### src/rtl/pixel_source_sched.sv
// pixel_source_sched -- raster scheduler for the HDMI pixel path.
//
// Scans h_count/v_count over H_TOTAL x V_TOTAL clocks. During active video it
// pops frame-buffer pixels from the DDR-read FIFO. If the FIFO head is not
// valid when a pixel is needed, it shows the background pattern for the rest
// of that frame, sets a sticky underrun flag, and resumes streaming at the
// next frame origin.
//
// Optional build macro: PIXEL_SOURCE_SCHED_UNDERRUN_CNT_EN
//   When defined, adds underrun_cnt, a saturating count of frames that
//   contained at least one underrun.
//
// Ports:
//   clk          in   pixel clock
//   rst          in   synchronous reset, active-low
//   en           in   scan enable; low returns the scheduler to IDLE
//   h_count      out  registered x coordinate, to background generator
//   v_count      out  registered y coordinate, to background generator
//   bg_data      in   background pixel for the current h_count/v_count
//   fb_data      in   frame-buffer pixel (FIFO head)
//   fb_valid     in   FIFO head valid
//   fb_ready     out  pop FIFO head this cycle (combinational)
//   frame_start  out  one-cycle pulse while the counters read (0,0)
//   pix_data     out  pixel to encoder, one cycle behind the counters
//   pix_de       out  data enable, aligned with pix_data
//   underrun     out  sticky underrun flag
//   underrun_clr in   clears underrun (a simultaneous set wins)
//   underrun_cnt out  frames with an underrun (optional build only)

module pixel_source_sched #(
   parameter int H_ACTIVE = 320,
   parameter int H_TOTAL  = 400,
   parameter int V_ACTIVE = 240,
   parameter int V_TOTAL  = 262
) (
   input  logic        clk,
   input  logic        rst,
   input  logic        en,
   output logic [9:0]  h_count,
   output logic [8:0]  v_count,
   input  logic [15:0] bg_data,
   input  logic [15:0] fb_data,
   input  logic        fb_valid,
   output logic        fb_ready,
   output logic        frame_start,
   output logic [15:0] pix_data,
   output logic        pix_de,
   output logic        underrun,
   input  logic        underrun_clr
`ifdef PIXEL_SOURCE_SCHED_UNDERRUN_CNT_EN
   ,
   output logic [15:0] underrun_cnt
`endif
);

   typedef enum logic [1:0] {
      S_IDLE     = 2'd0,
      S_STREAM   = 2'd1,
      S_FALLBACK = 2'd2
   } state_t;

   localparam logic [9:0] H_LAST = 10'(H_TOTAL - 1);
   localparam logic [9:0] H_ACT  = 10'(H_ACTIVE);
   localparam logic [8:0] V_LAST = 9'(V_TOTAL - 1);
   localparam logic [8:0] V_ACT  = 9'(V_ACTIVE);

   state_t      state_q, state_d;
   logic [9:0]  h_q, h_d;
   logic [8:0]  v_q, v_d;
   logic [15:0] pix_data_q, pix_data_d;
   logic        pix_de_q, pix_de_d;
   logic        frame_start_q, frame_start_d;
   logic        underrun_q, underrun_d;
   logic        active;
   logic        h_wrap;
   logic        v_wrap;
   logic        ur_set;

   always_comb begin
      // NOTE: every signal assigned here gets a default first, so no path
      // leaves one unassigned and no latch is inferred.
      state_d    = state_q;
      h_d        = h_q;
      v_d        = v_q;
      pix_data_d = '0;
      pix_de_d   = 1'b0;
      ur_set     = 1'b0;

      active   = (h_q < H_ACT) && (v_q < V_ACT);
      fb_ready = active && (state_q == S_STREAM);
      h_wrap   = (h_q == H_LAST);
      v_wrap   = (v_q == V_LAST);

      case (state_q)
         S_IDLE: begin
            h_d = '0;
            v_d = '0;
            if (en) state_d = S_STREAM;
         end
         default: begin
            h_d = h_wrap ? 10'd0 : h_q + 10'd1;
            v_d = h_wrap ? (v_wrap ? 9'd0 : v_q + 9'd1) : v_q;
            if (active) begin
               pix_de_d   = 1'b1;
               pix_data_d = (state_q == S_STREAM && fb_valid) ? fb_data : bg_data;
               if (state_q == S_STREAM && !fb_valid) begin
                  // Background for the rest of this frame; no mid-frame recovery.
                  ur_set  = 1'b1;
                  state_d = S_FALLBACK;
               end
            end
            // Leave fallback exactly as the scan wraps to the frame origin.
            if (state_q == S_FALLBACK && h_wrap && v_wrap) state_d = S_STREAM;
         end
      endcase

      // Dropping en abandons the frame regardless of state.
      if (!en) begin
         state_d    = S_IDLE;
         h_d        = '0;
         v_d        = '0;
         pix_data_d = '0;
         pix_de_d   = 1'b0;
         ur_set     = 1'b0;
      end

      underrun_d    = ur_set | (underrun_q & ~underrun_clr);
      frame_start_d = (state_d != S_IDLE) && (h_d == 10'd0) && (v_d == 9'd0);
   end

   always_ff @(posedge clk) begin
      // NOTE: sequential state uses non-blocking assignments only, so every
      // flop samples the pre-edge values computed above.
      if (!rst) begin
         state_q       <= S_IDLE;
         h_q           <= '0;
         v_q           <= '0;
         pix_data_q    <= '0;
         pix_de_q      <= 1'b0;
         frame_start_q <= 1'b0;
         underrun_q    <= 1'b0;
      end else begin
         state_q       <= state_d;
         h_q           <= h_d;
         v_q           <= v_d;
         pix_data_q    <= pix_data_d;
         pix_de_q      <= pix_de_d;
         frame_start_q <= frame_start_d;
         underrun_q    <= underrun_d;
      end
   end

`ifdef PIXEL_SOURCE_SCHED_UNDERRUN_CNT_EN
   logic [15:0] cnt_q, cnt_d;

   // Only one STREAM->FALLBACK transition can happen per frame, so counting
   // the set events counts frames. A set alongside a clear restarts at 1.
   always_comb begin
      cnt_d = cnt_q;
      if (ur_set)            cnt_d = underrun_clr ? 16'd1 : ((cnt_q == 16'hFFFF) ? cnt_q : cnt_q + 16'd1);
      else if (underrun_clr) cnt_d = '0;
   end

   always_ff @(posedge clk) begin
      if (!rst) cnt_q <= '0;
      else      cnt_q <= cnt_d;
   end

   assign underrun_cnt = cnt_q;
`endif

   assign h_count     = h_q;
   assign v_count     = v_q;
   assign pix_data    = pix_data_q;
   assign pix_de      = pix_de_q;
   assign frame_start = frame_start_q;
   assign underrun    = underrun_q;

endmodule

### config.mk
export PLATFORM = asap7
export DESIGN_NAME = pixel_source_sched
export DESIGN_NICKNAME = d
export VERILOG_FILES = /design/src/rtl/pixel_source_sched.sv
export SDC_FILE = /design/constraint.sdc
export NUM_CORES = 1
export LEC_CHECK = 0
export BUFFER_PORTS_ARGS = -buffer_cell BUFx4_ASAP7_75t_R
export CORE_AREA = 2 2 12.1 12.3
export CORNER = TC
export DETAILED_ROUTE_END_ITERATION = 6
export DIE_AREA = 0 0 14.1 14.3
export PLACE_DENSITY = 0.51
export SLEW_MARGIN = 5
export SYNTH_ARGS = -nofsm -noshare
export SYNTH_HDL_FRONTEND = slang
export SYNTH_SLANG_ARGS = --single-unit
export TNS_END_PERCENT = 20
### constraint.sdc
# times in ps, capacitances in fF
create_clock -name clk -period 378 [get_ports clk]
set_input_delay 56.7 -clock clk [delete_from_list [all_inputs] [get_ports clk]]
set_output_delay 56.7 -clock clk [all_outputs]
set_load 2 [all_outputs]
==> Flow_metrics.wiki, run 1 <==
{| class="wikitable"
! Metric !! Value
|-
| Status || complete, no violations
|-
| Highest-count cells in the layout ignoring fill and taps || 75 x BUFx4_ASAP7_75t_R, 45 x INVx1_ASAP7_75t_R, 41 x AND2x2_ASAP7_75t_R, 40 x DFFHQNx1_ASAP7_75t_R, 28 x AO21x1_ASAP7_75t_R
|-
| Slew @ Worst Pin || 117 ps
|-
| Clock Root Buffer || BUFx2_ASAP7_75t_R
|-
| Maximum capacitance violations || 0
|-
| Total GRT Usage || 4.41%
|-
| DR WL/cell || 1.84 microns
|-
| Layout cell share with drive strength beyond 1 || 46.5%
|-
| Post-Place Setup Slack || 41.0 ps
|-
| Commonest non-fill, non-tap cell in the layout || BUFx4_ASAP7_75t_R
|-
| Effective utilization at floorplan || 29.6%
|-
| Utilization after layout || 39.8%
|-
| Area used by multi-input combinational logic || 15.5 sq um
|-
| Shortest period the worst path allows || 338 ps
|-
| M2 Wirelength || 309 microns
|-
| Mean area per synthesized cell || 0.121 sq um
|-
| Worst Clk Skew || 4.58 ps
|-
| Share of the yosys chip area belonging to registers || 39.2%
|-
| Maximum vdd drop || 1410 uV
|-
| Placed wire-length estimate after detailed placement || 600 microns
|-
| Via count of the first global-routing pass || 2200
|-
| Number of distinct library cells after synthesis || 29
|-
| Via density per instance || 5.59
|-
| Final period utilization || 89.5%
|-
| Final design area excluding fillers || 39.9 sq um
|-
| Number of design-rule violations left by the first detailed-router iteration || 33
|-
| Post-CTS setup buffer count || 0
|-
| Post-place instance area || 39.3 sq um
|-
| Clock network power share || 28.7%
|-
| Sink count of the clock tree || 40
|-
| Grt total ovfl || 0
|-
| NumNets Final || 361
|-
| Final hold violation count || 0
|-
| Wire length of the first global-routing pass || 1150 microns
|-
| Max Buffers Root-to-Sink || 2
|-
| Area occupied by registers || 11.7 sq um
|-
| Cts bufs inserted || 5
|-
| Hold buffer count at cts || 0
|-
| Core Box Area || 100 sq um
|-
| Die X-Extent || 14.1 microns
|-
| Number of placed I/O pins || 76
|-
| Syn Std Cell Area || 29.7 sq um
|-
| Max_slew headroom || 63.5%
|-
| Quantity of gates resized following cts || 0
|-
| FF+latch count, synth || 40
|-
| Cell-internal power || 0.000167 W
|-
| Detailed-route DRC error count || 0
|-
| Combinational cell fraction of total power || 12.6%
|-
| Floorplan die height || 14.3 microns
|-
| PortBufs || 75
|-
| Switching share of total power || 22.7%
|-
| DR WL M3 || 315 microns
|-
| Net count after synthesis || 283
|-
| Number of pins with negative max-slew slack in the final report || 0
|-
| LEAKAGE || 42.0 nW
|-
| Post-route total power || 0.000216 W
|-
| TritonCTS clock tree || built
|-
| Power Dens Cells || 5400 nW/um^2
|-
| Power dissipated by switching net loads || 0.0000490 W
|-
| Std cell rows || 37
|-
| Iteration count of the initial detailed-routing pass || 3
|-
| Final setup violation count || 0
|-
| Critical path peak fanout || 7
|-
| Post-route worst setup slack || 39.5 ps
|-
| RSZ-0062 raised after global routing || no
|-
| Via count || 2229
|-
| Ys Warns || 1
|-
| Highest achievable clock rate || 2950 MHz
|-
| Fin Setup TNS || 0 ps
|-
| Final ANT Viol Nets || 0
|-
| M4 WL || 76 microns
|-
| Startpoint Class || flip-flop
|-
| Overall die area || 202 sq um
|-
| Sequential fraction of design power || 58.7%
|-
| Category of the worst setup path capture point || flip-flop
|-
| Pin count of the biggest net entering global routing || 18
|-
| FILL cells || 539
|-
| Arrival time reported for the critical path endpoint || 379 ps
|-
| Clock latency at the later pin of the worst-skew pair || 53 ps
|-
| Number of diodes || 0
|-
| Worst Setup Path Type || flip-flop to flip-flop
|-
| HP Class || input pin to flip-flop
|-
| Detailed Route WL || 733 microns
|-
| Top metal layer carrying routed signals || M5
|-
| Signed area change from the synthesized netlist to the final layout || 34.3%
|-
| Req. time, crit path || 418 ps
|-
| Cell count after synthesis || 246
|-
| Placer's final routability congestion estimate || 0.510
|-
| Clock edge transition at the registers on the reported setup and hold paths || 35 ps
|-
| Depth of the CTS H-tree || 2
|}
-- per-stage QoR --
step / cells / hold WS, ps
floorplan: 246 / 67.0
global placement: 391 / 67.5
detailed placement: 391 / 68.5
CTS: 399 / 30.2
global route: 399 / 28.3
finish: 399 / 32.9
-- layout make-up --
class	instances	share of cell area [%]
Multi-Input combinational cell	153	38.8
Sequential cell	40	29.2
Timing Repair Buffer	79	20.0
Tap cell	74	5.40
Inverter	45	4.93
Clock buffer	8	1.57
-- power by group through the flow --
stage	Clock [W]	Combinational, W	Sequential [W]
after floorplan	0	0.0000132	0.000132
after global placement	0	0.0000274	0.000132
after detailed placement	0	0.0000273	0.000132
after CTS	0.0000649	0.0000275	0.000127
after global routing	0.0000693	0.0000285	0.000127
final	0.0000620	0.0000271	0.000127
-- cell usage after synthesis --
library cell,n,area (sq um)
AND2x2_ASAP7_75t_R,41,3.59
AND2x4_ASAP7_75t_R,1,0.146
AND3x1_ASAP7_75t_R,15,1.31
AND4x1_ASAP7_75t_R,7,0.714
AND4x2_ASAP7_75t_R,3,0.350
AND5x1_ASAP7_75t_R,4,0.467
AND5x2_ASAP7_75t_R,1,0.292
AO21x1_ASAP7_75t_R,28,2.45
AO221x1_ASAP7_75t_R,1,0.146
AO32x1_ASAP7_75t_R,1,0.117
AOI211x1_ASAP7_75t_R,1,0.175
AOI21x1_ASAP7_75t_R,2,0.233
BUFx2_ASAP7_75t_R,7,0.510
BUFx3_ASAP7_75t_R,1,0.0875
DFFHQNx1_ASAP7_75t_R,40,11.7
INVx1_ASAP7_75t_R,45,1.97
NAND2x1_ASAP7_75t_R,7,0.612
NOR2x1_ASAP7_75t_R,7,0.612
NOR3x1_ASAP7_75t_R,5,0.802
OA211x2_ASAP7_75t_R,1,0.117
OA21x2_ASAP7_75t_R,1,0.102
OAI21x1_ASAP7_75t_R,2,0.233
OR2x2_ASAP7_75t_R,3,0.262
OR3x1_ASAP7_75t_R,7,0.612
OR4x1_ASAP7_75t_R,2,0.204
OR4x2_ASAP7_75t_R,2,0.233
OR5x2_ASAP7_75t_R,1,0.131
XNOR2x2_ASAP7_75t_R,9,1.44
XOR2x2_ASAP7_75t_R,1,0.160
-- critical path: stages, from the launching register on --
cell	delay [ps]
DFFHQNx1_ASAP7_75t_R	74
OR4x2_ASAP7_75t_R	61
OR5x2_ASAP7_75t_R	71
AND2x4_ASAP7_75t_R	29
AOI211x1_ASAP7_75t_R	14
AND5x1_ASAP7_75t_R	41
AND4x2_ASAP7_75t_R	36
-- layer usage --
| metal | vias to the layer above | track usage [%] |
|---|---|---|
| M3 | 124 | 8.04 |
| M4 | 35 | 2.21 |
| M7 | - | 0 |
| M1 | 956 | - |
| M2 | 1114 | 9.94 |
| M6 | 0 | 0 |
| M5 | 0 | 1.41 |
-- sequential cells by signal (all words and copies together) (netlist names) --
name         count
frame_start      1
state_q          2
v_count          9
h_count         10
underrun         1
pix_data        16
pix_de           1
-- kinds of logic (layout without fill, tap and decap cells) --
family / count (synthesis) / in the layout / synth area share (%)
buffers and inverters: 53 / 132 / 8.63
DFF: 40 / 40 / 39.2
xor gates and xnor gates: 10 / 10 / 5.39
AOI/OAI and AO/OA: 37 / 37 / 12.0
and+or+nand+nor: 106 / 106 / 34.8
-- path summary, 6_finish.rpt --
path / from / end / slack [ps] / cells past startpoint
hold / removal: rst / v_count[8] / 33 / 2
setup reg to reg: h_count[1] / frame_start / 40 / 6
setup / recovery: h_count[1] / frame_start / 40 / 6
hold reg to reg: underrun / underrun / 67 / 2
Power figures use the tool's default switching activity.
==> run 2: changes to the inputs <==
- ABC_AREA: not set -> 1
- CORE_AREA: 2 2 12.1 12.3 -> 2 2 12.6 12.8
- DIE_AREA: 0 0 14.1 14.3 -> 0 0 14.6 14.8
==> run 2 against run 1 <==
  * Flip-flop and latch count is the same
  * Core utilization fell by 1.2 points
  * Clock-buffer cell count shrank 2
  * Non-clock buffer count did not move
  * Total power rose by 4.4%
  * Worst setup slack worse by 17 ps
  * Critical path type is now flip-flop to output port
  * Critical endpoint is now fb_ready
  * Largest cell class unchanged
  * Highest routed layer unchanged
==> Flow_metrics.wiki, run 2 <==
{| class="wikitable"
! Metric !! Value
|-
| Standard cell with the maximum stage delay on the critical path || DFFHQNx1_ASAP7_75t_R
|-
| Cell count after synthesis || 292 (+19%)
|-
| Highest-count cells in the layout ignoring fill and taps || 75 x BUFx4_ASAP7_75t_R, 58 x INVx1_ASAP7_75t_R, 40 x NOR2x1_ASAP7_75t_R, 40 x DFFHQNx1_ASAP7_75t_R, 32 x AND3x1_ASAP7_75t_R
|-
| TritonCTS clock tree || built
|-
| Worst Clk Skew || 5.29 ps (+0.718 ps)
|-
| Floorplan die height || 14.8 microns (+3.5%)
|-
| Sink count of the clock tree || 40 (unchanged)
|-
| Simple-gate portion of the synthesized area || 35.9% (+1.2 points)
|-
| Hold buffer count at cts || 0 (unchanged)
|-
| Via count || 2397 (+7.5%)
|-
| Pin count of the biggest net entering global routing || 33 (+15)
|-
| Detailed-route DRC error count || 0 (unchanged)
|-
| Adder-cell area share of the yosys netlist || 0% (unchanged)
|-
| Delay of the slowest critical-path stage || 76 ps (+3 ps)
|-
| Wire length of the first global-routing pass || 1170 microns (+1.7%)
|-
| Post-route total power || 0.000225 W (+4.4%)
|-
| Number of design-rule violations left by the first detailed-router iteration || 42 (+27%)
|-
| Detailed Route WL || 766 microns (+4.5%)
|-
| Final period utilization || 94.1% (+4.5 points)
|-
| Grt total ovfl || 0 (unchanged)
|-
| Worst Setup Path Type || flip-flop to output port
|-
| Max_slew headroom || 58.4% (-5.1 points)
|-
| Number of diodes || 0 (unchanged)
|-
| Effective utilization at floorplan || 29.6% (-0.083 points)
|-
| Clock Root Buffer || BUFx2_ASAP7_75t_R
|-
| Depth of the CTS H-tree || 2 (unchanged)
|-
| Number of distinct library cells after synthesis || 24 (-17%)
|-
| Cell types with the largest area share after synthesis || DFFHQNx1_ASAP7_75t_R 36%, NOR2x1_ASAP7_75t_R 11%, AND3x1_ASAP7_75t_R 8.5%
|-
| Final hold violation count || 0 (unchanged)
|-
| Post-synth top cells || 58 x INVx1_ASAP7_75t_R, 40 x DFFHQNx1_ASAP7_75t_R, 40 x NOR2x1_ASAP7_75t_R
|-
| RSZ-0062 raised after global routing || no
|-
| Req. time, crit path || 321 ps (-97 ps)
|-
| Status || complete, no violations
|-
| Share of the yosys chip area belonging to registers || 35.6% (-3.6 points)
|-
| Slew @ Worst Pin || 133 ps (+16.2 ps)
|-
| Tightest hold margin || 24.4 ps (-8.55 ps)
|-
| PortBufs || 75 (unchanged)
|-
| Syn Std Cell Area || 32.8 sq um (+10%)
|-
| Ys Warns || 1 (unchanged)
|-
| Cell breakdown of the critical path || NOR2x1, NAND2x1, AND4x1, AND2x2, BUFx4
|-
| Category of the worst setup path capture point || output port
|-
| Post-CTS setup buffer count || 0 (unchanged)
|-
| Max Buffers Root-to-Sink || 2 (unchanged)
|-
| Net count after synthesis || 329 (+16%)
|-
| Combinational family with the most area after synthesis || simple AND/OR/NAND/NOR gates
|-
| Area share of the largest cell type after synthesis || 35.6% (-3.6 points)
|-
| Shortest period the worst path allows || 356 ps (+17.2 ps)
|-
| Area share of xor/xnor cells in the synthesized design || 1.47% (-3.9 points)
|-
| Std cell rows || 39 (+5.4%)
|-
| Iteration count of the initial detailed-routing pass || 3 (unchanged)
|-
| Number of placed I/O pins || 76 (unchanged)
|-
| DR WL/cell || 1.71 microns (-6.7%)
|-
| Final ANT Viol Nets || 0 (unchanged)
|-
| Most instantiated flip-flop cell in the synthesis netlist || DFFHQNx1_ASAP7_75t_R
|-
| LEAKAGE || 41.4 nW (-1.4%)
|-
| Via density per instance || 5.36 (-4.0%)
|-
| Number of pins with negative max-slew slack in the final report || 0 (unchanged)
|-
| Most common cell in the netlist || INVx1_ASAP7_75t_R
|-
| Fin Setup TNS || 0 ps (unchanged)
|-
| Quantity of gates resized following cts || 0 (unchanged)
|-
| Layout cell share with drive strength beyond 1 || 32.2% (-14 points)
|-
| Core Box Area || 111 sq um (+11%)
|-
| Clock edge transition at the registers on the reported setup and hold paths || 43 ps (+8 ps)
|-
| Fraction of synthesis flops using an asynchronous set or reset pin || 0% (unchanged)
|-
| Maximum vdd drop || 1650 uV (+17%)
|-
| Highest achievable clock rate || 2810 MHz (-4.8%)
|-
| Die X-Extent || 14.6 microns (+3.5%)
|-
| Total GRT Usage || 4.26% (-0.15 points)
|-
| Compound-gate portion of the synthesized area || 14.9% (+2.9 points)
|-
| Via count of the first global-routing pass || 2236 (+1.6%)
|-
| Final setup violation count || 0 (unchanged)
|-
| NumNets Final || 405 (+12%)
|-
| HP Class || input pin to flip-flop
|-
| Cell taking the most area after synthesis || DFFHQNx1_ASAP7_75t_R
|-
| Arrival time reported for the critical path endpoint || 299 ps (-80 ps)
|-
| Startpoint Class || flip-flop
|-
| FF+latch count, synth || 40 (unchanged)
|-
| Clock latency at the later pin of the worst-skew pair || 56 ps (+3 ps)
|-
| Max reg flops || 16 (unchanged)
|-
| Overall die area || 216 sq um (+7.2%)
|-
| Power Dens Cells || 5260 nW/um^2 (-2.7%)
|-
| Mean area per synthesized cell || 0.112 sq um (-7.2%)
|-
| Signed area change from the synthesized netlist to the final layout || 30.6%
|-
| Placer's final routability congestion estimate || 0.513 (+0.59%)
|-
| Cts bufs inserted || 5 (unchanged)
|-
| Critical path peak fanout || 5 (-2)
|-
| Commonest non-fill, non-tap cell in the layout || BUFx4_ASAP7_75t_R
|-
| Maximum capacitance violations || 0 (unchanged)
|-
| Placed wire-length estimate after detailed placement || 624 microns (+4.1%)
|}
## run 2: cell types whose count changed in the layout (fill, tap and decap cells not counted), sizes merged, moves of 9 or more
cell   previous run  this run
AO21             28        19
AND2             42        11
XNOR2             9         0
INV              45        69
OAI21             2        13
NAND2             7        28
AND3             15        32
NOR2              7        43
## run 2: path summary, 6_finish.rpt
kind                                   start     endpoint  slack, ps  cells past startpoint
worst max-delay path              v_count[4]     fb_ready         22                      5
worst min-delay path            underrun_clr     underrun         24                      3
worst max register to register    h_count[5]  frame_start         74                      9
worst min register to register    h_count[3]   h_count[3]         67                      2
## run 2: worst max-delay path, delay by kind of cell (launching register included)
family / cells / cell delay (ps)
buffers and inverters: 1 / 25
DFF: 1 / 76
and+or+nand+nor: 4 / 140
## run 2: layout make-up
class | count | area [sq um]
Inverter | 67 | 3.06
Fill cell | 603 | 68.1
Clock buffer | 6 | 0.481
Sequential cell | 40 | 11.7
Clock inverter | 2 | 0.175
Multi-Input combinational cell | 175 | 17.2
Timing Repair Buffer | 79 | 8.00
Tap cell | 78 | 2.27
## run 2: cell families after synthesis
family | Yosys count
xor gates and xnor gates | 3
buffers and inverters | 77
AOI/OAI and AO/OA | 47
and+or+nand+nor | 125
DFF | 40
## run 2: power breakdown
part           total [W]  internal (W)  switching [W]  leakage [nW]
Sequential      0.000127      0.000126    0.000000667          8.79
Combinational  0.0000310     0.0000182      0.0000128          31.9
Clock          0.0000677     0.0000212      0.0000465         0.682
Total           0.000225      0.000165      0.0000600          41.4
## run 2: routing by layer
metal / wire [microns] / track usage [%] / share of wire [%] / up-vias
M1: - / - / - / 1047
M2: 361 / 10.4 / 47 / 1218
M3: 297 / 7.17 / 39 / 99
M4: 67 / 1.92 / 8.7 / 33
M5: 39 / 1.42 / 5.1 / 0
M6: 0 / 0 / 0 / 0
M7: 0 / 0 / 0 / -
## run 2: stage by stage
step / util (%) / instance area, sq um / setup WS (ps) / instances
after floorplan: - / 32.8 / 112 / 292
after global placement: 38.0 / 42.2 / 79.0 / 439
after detailed placement: 38.0 / 42.2 / 77.5 / 439
after CTS: 38.6 / 42.8 / 19.7 / 447
after global routing: 38.6 / 42.8 / 11.3 / 447
final: 38.6 / 42.8 / 22.3 / 447
==> run 3: changes to the inputs <==
- BUFFER_PORTS_ARGS: -buffer_cell BUFx4_ASAP7_75t_R -> not set
- DONT_BUFFER_PORTS: not set -> 1
- PLACE_DENSITY: 0.51 -> 0.45
==> run 3 against run 2 <==
  * Register-to-register slack lost 4 ps
  * Via count shrank 12%
  * Core utilization down 6.4 points
  * Cell area decreased by 17%
  * Critical path depth down 1
  * Flip-flop and latch count stayed put
  * Combinational power shrank 39%
  * Sequential share of layout area increased by 5.4 points
  * Die area unchanged
  * Maximum frequency is 8.1% higher
  * First-iteration DRC count is 17% lower
  * Hold slack lost 14 ps
  * Largest cell class unchanged
==> Flow_metrics.wiki, run 3 (synthesized netlist as in run 2, its figures left out) <==
{| class="wikitable"
! Metric !! Value
|-
| Clock network power share || 40.0% (+10 points)
|-
| Sink count of the clock tree || 40 (unchanged)
|-
| HP Class || input pin to flip-flop
|-
| PortBufs || 0 (-100%)
|-
| Max Buffers Root-to-Sink || 2 (unchanged)
|-
| Req. time, crit path || 321 ps (about the same)
|-
| Effective utilization at floorplan || 29.6% (unchanged)
|-
| Number of cell instances on the worst register-to-register path || 8 (-1)
|-
| Sequential fraction of design power || 52.2% (-4.0 points)
|-
| Iteration count of the initial detailed-routing pass || 3 (unchanged)
|-
| Pin count of the biggest net entering global routing || 33 (unchanged)
|-
| Clock Root Buffer || BUFx2_ASAP7_75t_R
|-
| Via count of the first global-routing pass || 2001 (-11%)
|-
| Shortest period the worst path allows || 329 ps (-26.7 ps)
|-
| Fin Setup TNS || 0 ps (unchanged)
|-
| Floorplan die height || 14.8 microns (unchanged)
|-
| Total placed cells including tap cells || 364 (-17%)
|-
| NumNets Final || 332 (-18%)
|-
| Worst hold path startpoint || fb_valid
|-
| Signed area change from the synthesized netlist to the final layout || 9.03%
|-
| Power dissipated by switching net loads || 0.0000567 W (-5.5%)
|-
| Critical register-to-register path endpoint || frame_start
|-
| Depth of the CTS H-tree || 2 (unchanged)
|-
| RR Startpoint || h_count[0]
|-
| Final period utilization || 87.0% (-7.1 points)
|-
| Status || complete, no violations
|-
| Combinational cell fraction of total power || 7.8% (-6.0 points)
|-
| Max reg flops || 16 (unchanged)
|-
| Clock edge transition at the registers on the reported setup and hold paths || 41 ps (-2 ps)
|-
| Placer's final routability congestion estimate || 0.519 (+1.0%)
|-
| Highest achievable clock rate || 3040 MHz (+8.1%)
|-
| TritonCTS clock tree || built
|-
| DR WL/cell || 1.95 microns (+14%)
|-
| Power Dens Cells || 6780 nW/um^2 (+29%)
|-
| Max_slew headroom || 59.0% (+0.58 points)
|-
| Hold buffer count at cts || 1 (+1)
|-
| Slew @ Worst Pin || 131 ps (-1.87 ps)
|-
| Final hold violation count || 0 (unchanged)
|-
| Commonest non-fill, non-tap cell in the layout || INVx1_ASAP7_75t_R
|-
| Maximum capacitance violations || 0 (unchanged)
|-
| Detailed Route WL || 731 microns (-4.6%)
|-
| FILL cells || 558 (-7.5%)
|-
| Number of placed I/O pins || 76 (unchanged)
|-
| Cell-internal power || 0.000186 W (+12%)
|-
| Quantity of gates resized following cts || 0 (unchanged)
|-
| Die X-Extent || 14.6 microns (unchanged)
|-
| Overall die area || 216 sq um (unchanged)
|-
| R2R setup slack || 70 ps (-4 ps)
|-
| Layout cell share with drive strength beyond 1 || 15.5% (-17 points)
|-
| Critical path peak fanout || 4 (-1)
|-
| Wire length of the first global-routing pass || 1110 microns (-5.5%)
|-
| Final ANT Viol Nets || 0 (unchanged)
|-
| Cts bufs inserted || 5 (unchanged)
|-
| Number of design-rule violations left by the first detailed-router iteration || 35 (-17%)
|-
| Grt total ovfl || 0 (unchanged)
|-
| Via density per instance || 5.61 (+4.6%)
|-
| Placed wire-length estimate after detailed placement || 581 microns (-6.9%)
|-
| Switching share of total power || 23.4% (-3.2 points)
|-
| Number of diodes || 0 (unchanged)
|-
| Via count || 2098 (-12%)
|-
| Core Box Area || 111 sq um (unchanged)
|-
| Detailed-route DRC error count || 0 (unchanged)
|-
| Highest-count cells in the layout ignoring fill and taps || 58 x INVx1_ASAP7_75t_R, 40 x NOR2x1_ASAP7_75t_R, 40 x DFFHQNx1_ASAP7_75t_R, 32 x AND3x1_ASAP7_75t_R, 26 x NAND2x1_ASAP7_75t_R
|-
| Maximum vdd drop || 1980 uV (+20%)
|-
| Arrival time reported for the critical path endpoint || 272 ps (-27 ps)
|-
| Worst Clk Skew || 5.94 ps (+0.643 ps)
|-
| Count of non-filler cells in the finished layout || 374 (-16%)
|-
| Std cell rows || 39 (unchanged)
|-
| Total GRT Usage || 4.08% (-0.17 points)
|-
| Worst Setup Path Type || flip-flop to output port
|-
| RSZ-0062 raised after global routing || no
|-
| Startpoint Class || flip-flop
|-
| Worst Hold Path EP || underrun
|-
| Category of the worst setup path capture point || output port
|-
| LEAKAGE || 29.4 nW (-29%)
|-
| Number of pins with negative max-slew slack in the final report || 0 (unchanged)
|-
| Final setup violation count || 0 (unchanged)
|-
| Cell count of the worst hold path || 2 (-1)
|-
| Post-CTS setup buffer count || 0 (unchanged)
|-
| Clock latency at the later pin of the worst-skew pair || 56 ps (about the same)
|}
## run 3: worst max path at each step
stage                     startpoint           to  slack, ps  cells past startpoint
after floorplan           h_count[6]  frame_start        112                     10
after CTS                 v_count[4]     fb_ready         45                      4
after detailed placement  h_count[0]  frame_start         72                      8
after global routing      v_count[4]     fb_ready         33                      4
after global placement    h_count[6]  frame_start         76                      8
final                     v_count[4]     fb_ready         49                      4
## run 3: critical path, stage by stage, from the launching register on
cell and delay, ps:
DFFHQNx1_ASAP7_75t_R 77, NOR2x1_ASAP7_75t_R 31, NAND2x1_ASAP7_75t_R 31, AND4x1_ASAP7_75t_R 45
AND2x2_ASAP7_75t_R 31
## run 3: power groups by stage
| stage | Sequential [W] | Clock, W | Combinational, W |
|---|---|---|---|
| CTS | 0.000127 | 0.0000993 | 0.0000189 |
| global placement | 0.000132 | 0 | 0.0000182 |
| finish | 0.000127 | 0.0000969 | 0.0000188 |
| global route | 0.000127 | 0.000104 | 0.0000201 |
| floorplan | 0.000132 | 0 | 0.0000172 |
| detailed placement | 0.000132 | 0 | 0.0000182 |
## run 3: cell type report
type | count | area [sq um] | share of cell area [%]
Multi-Input combinational cell | 175 | 17.2 | 48.0
Clock inverter | 1 | 0.0729 | 0.204
Inverter | 67 | 3.06 | 8.57
Sequential cell | 40 | 11.7 | 32.6
Timing Repair Buffer | 6 | 0.496 | 1.39
Clock buffer | 7 | 1.01 | 2.82
Tap cell | 78 | 2.27 | 6.36
## run 3: per-stage QoR
stage | setup WS (ps) | instance area (sq um) | power, W | util, % | hold WS [ps]
floorplan | 112 | 32.8 | 0.000150 | - | 66.6
global placement | 75.6 | 34.5 | 0.000151 | 31.1 | 61.3
detailed placement | 72.4 | 34.5 | 0.000151 | 31.1 | 61.6
CTS | 45.3 | 35.7 | 0.000245 | 32.2 | 3.29
global route | 32.7 | 35.7 | 0.000250 | 32.2 | 5.53
finish | 49.0 | 35.7 | 0.000242 | 32.2 | 9.91
## run 3: metal layers
layer / routed length, microns / track usage, % / share of wire (%) / vias up
M5: 40 / 1.48 / 5.5 / 0
M2: 317 / 9.35 / 43 / 1040
M3: 279 / 6.76 / 38 / 125
M6: 0 / 0 / 0 / 0
M1: - / - / - / 901
M4: 94 / 2.61 / 13 / 32
M7: 0 / 0 / 0 / -
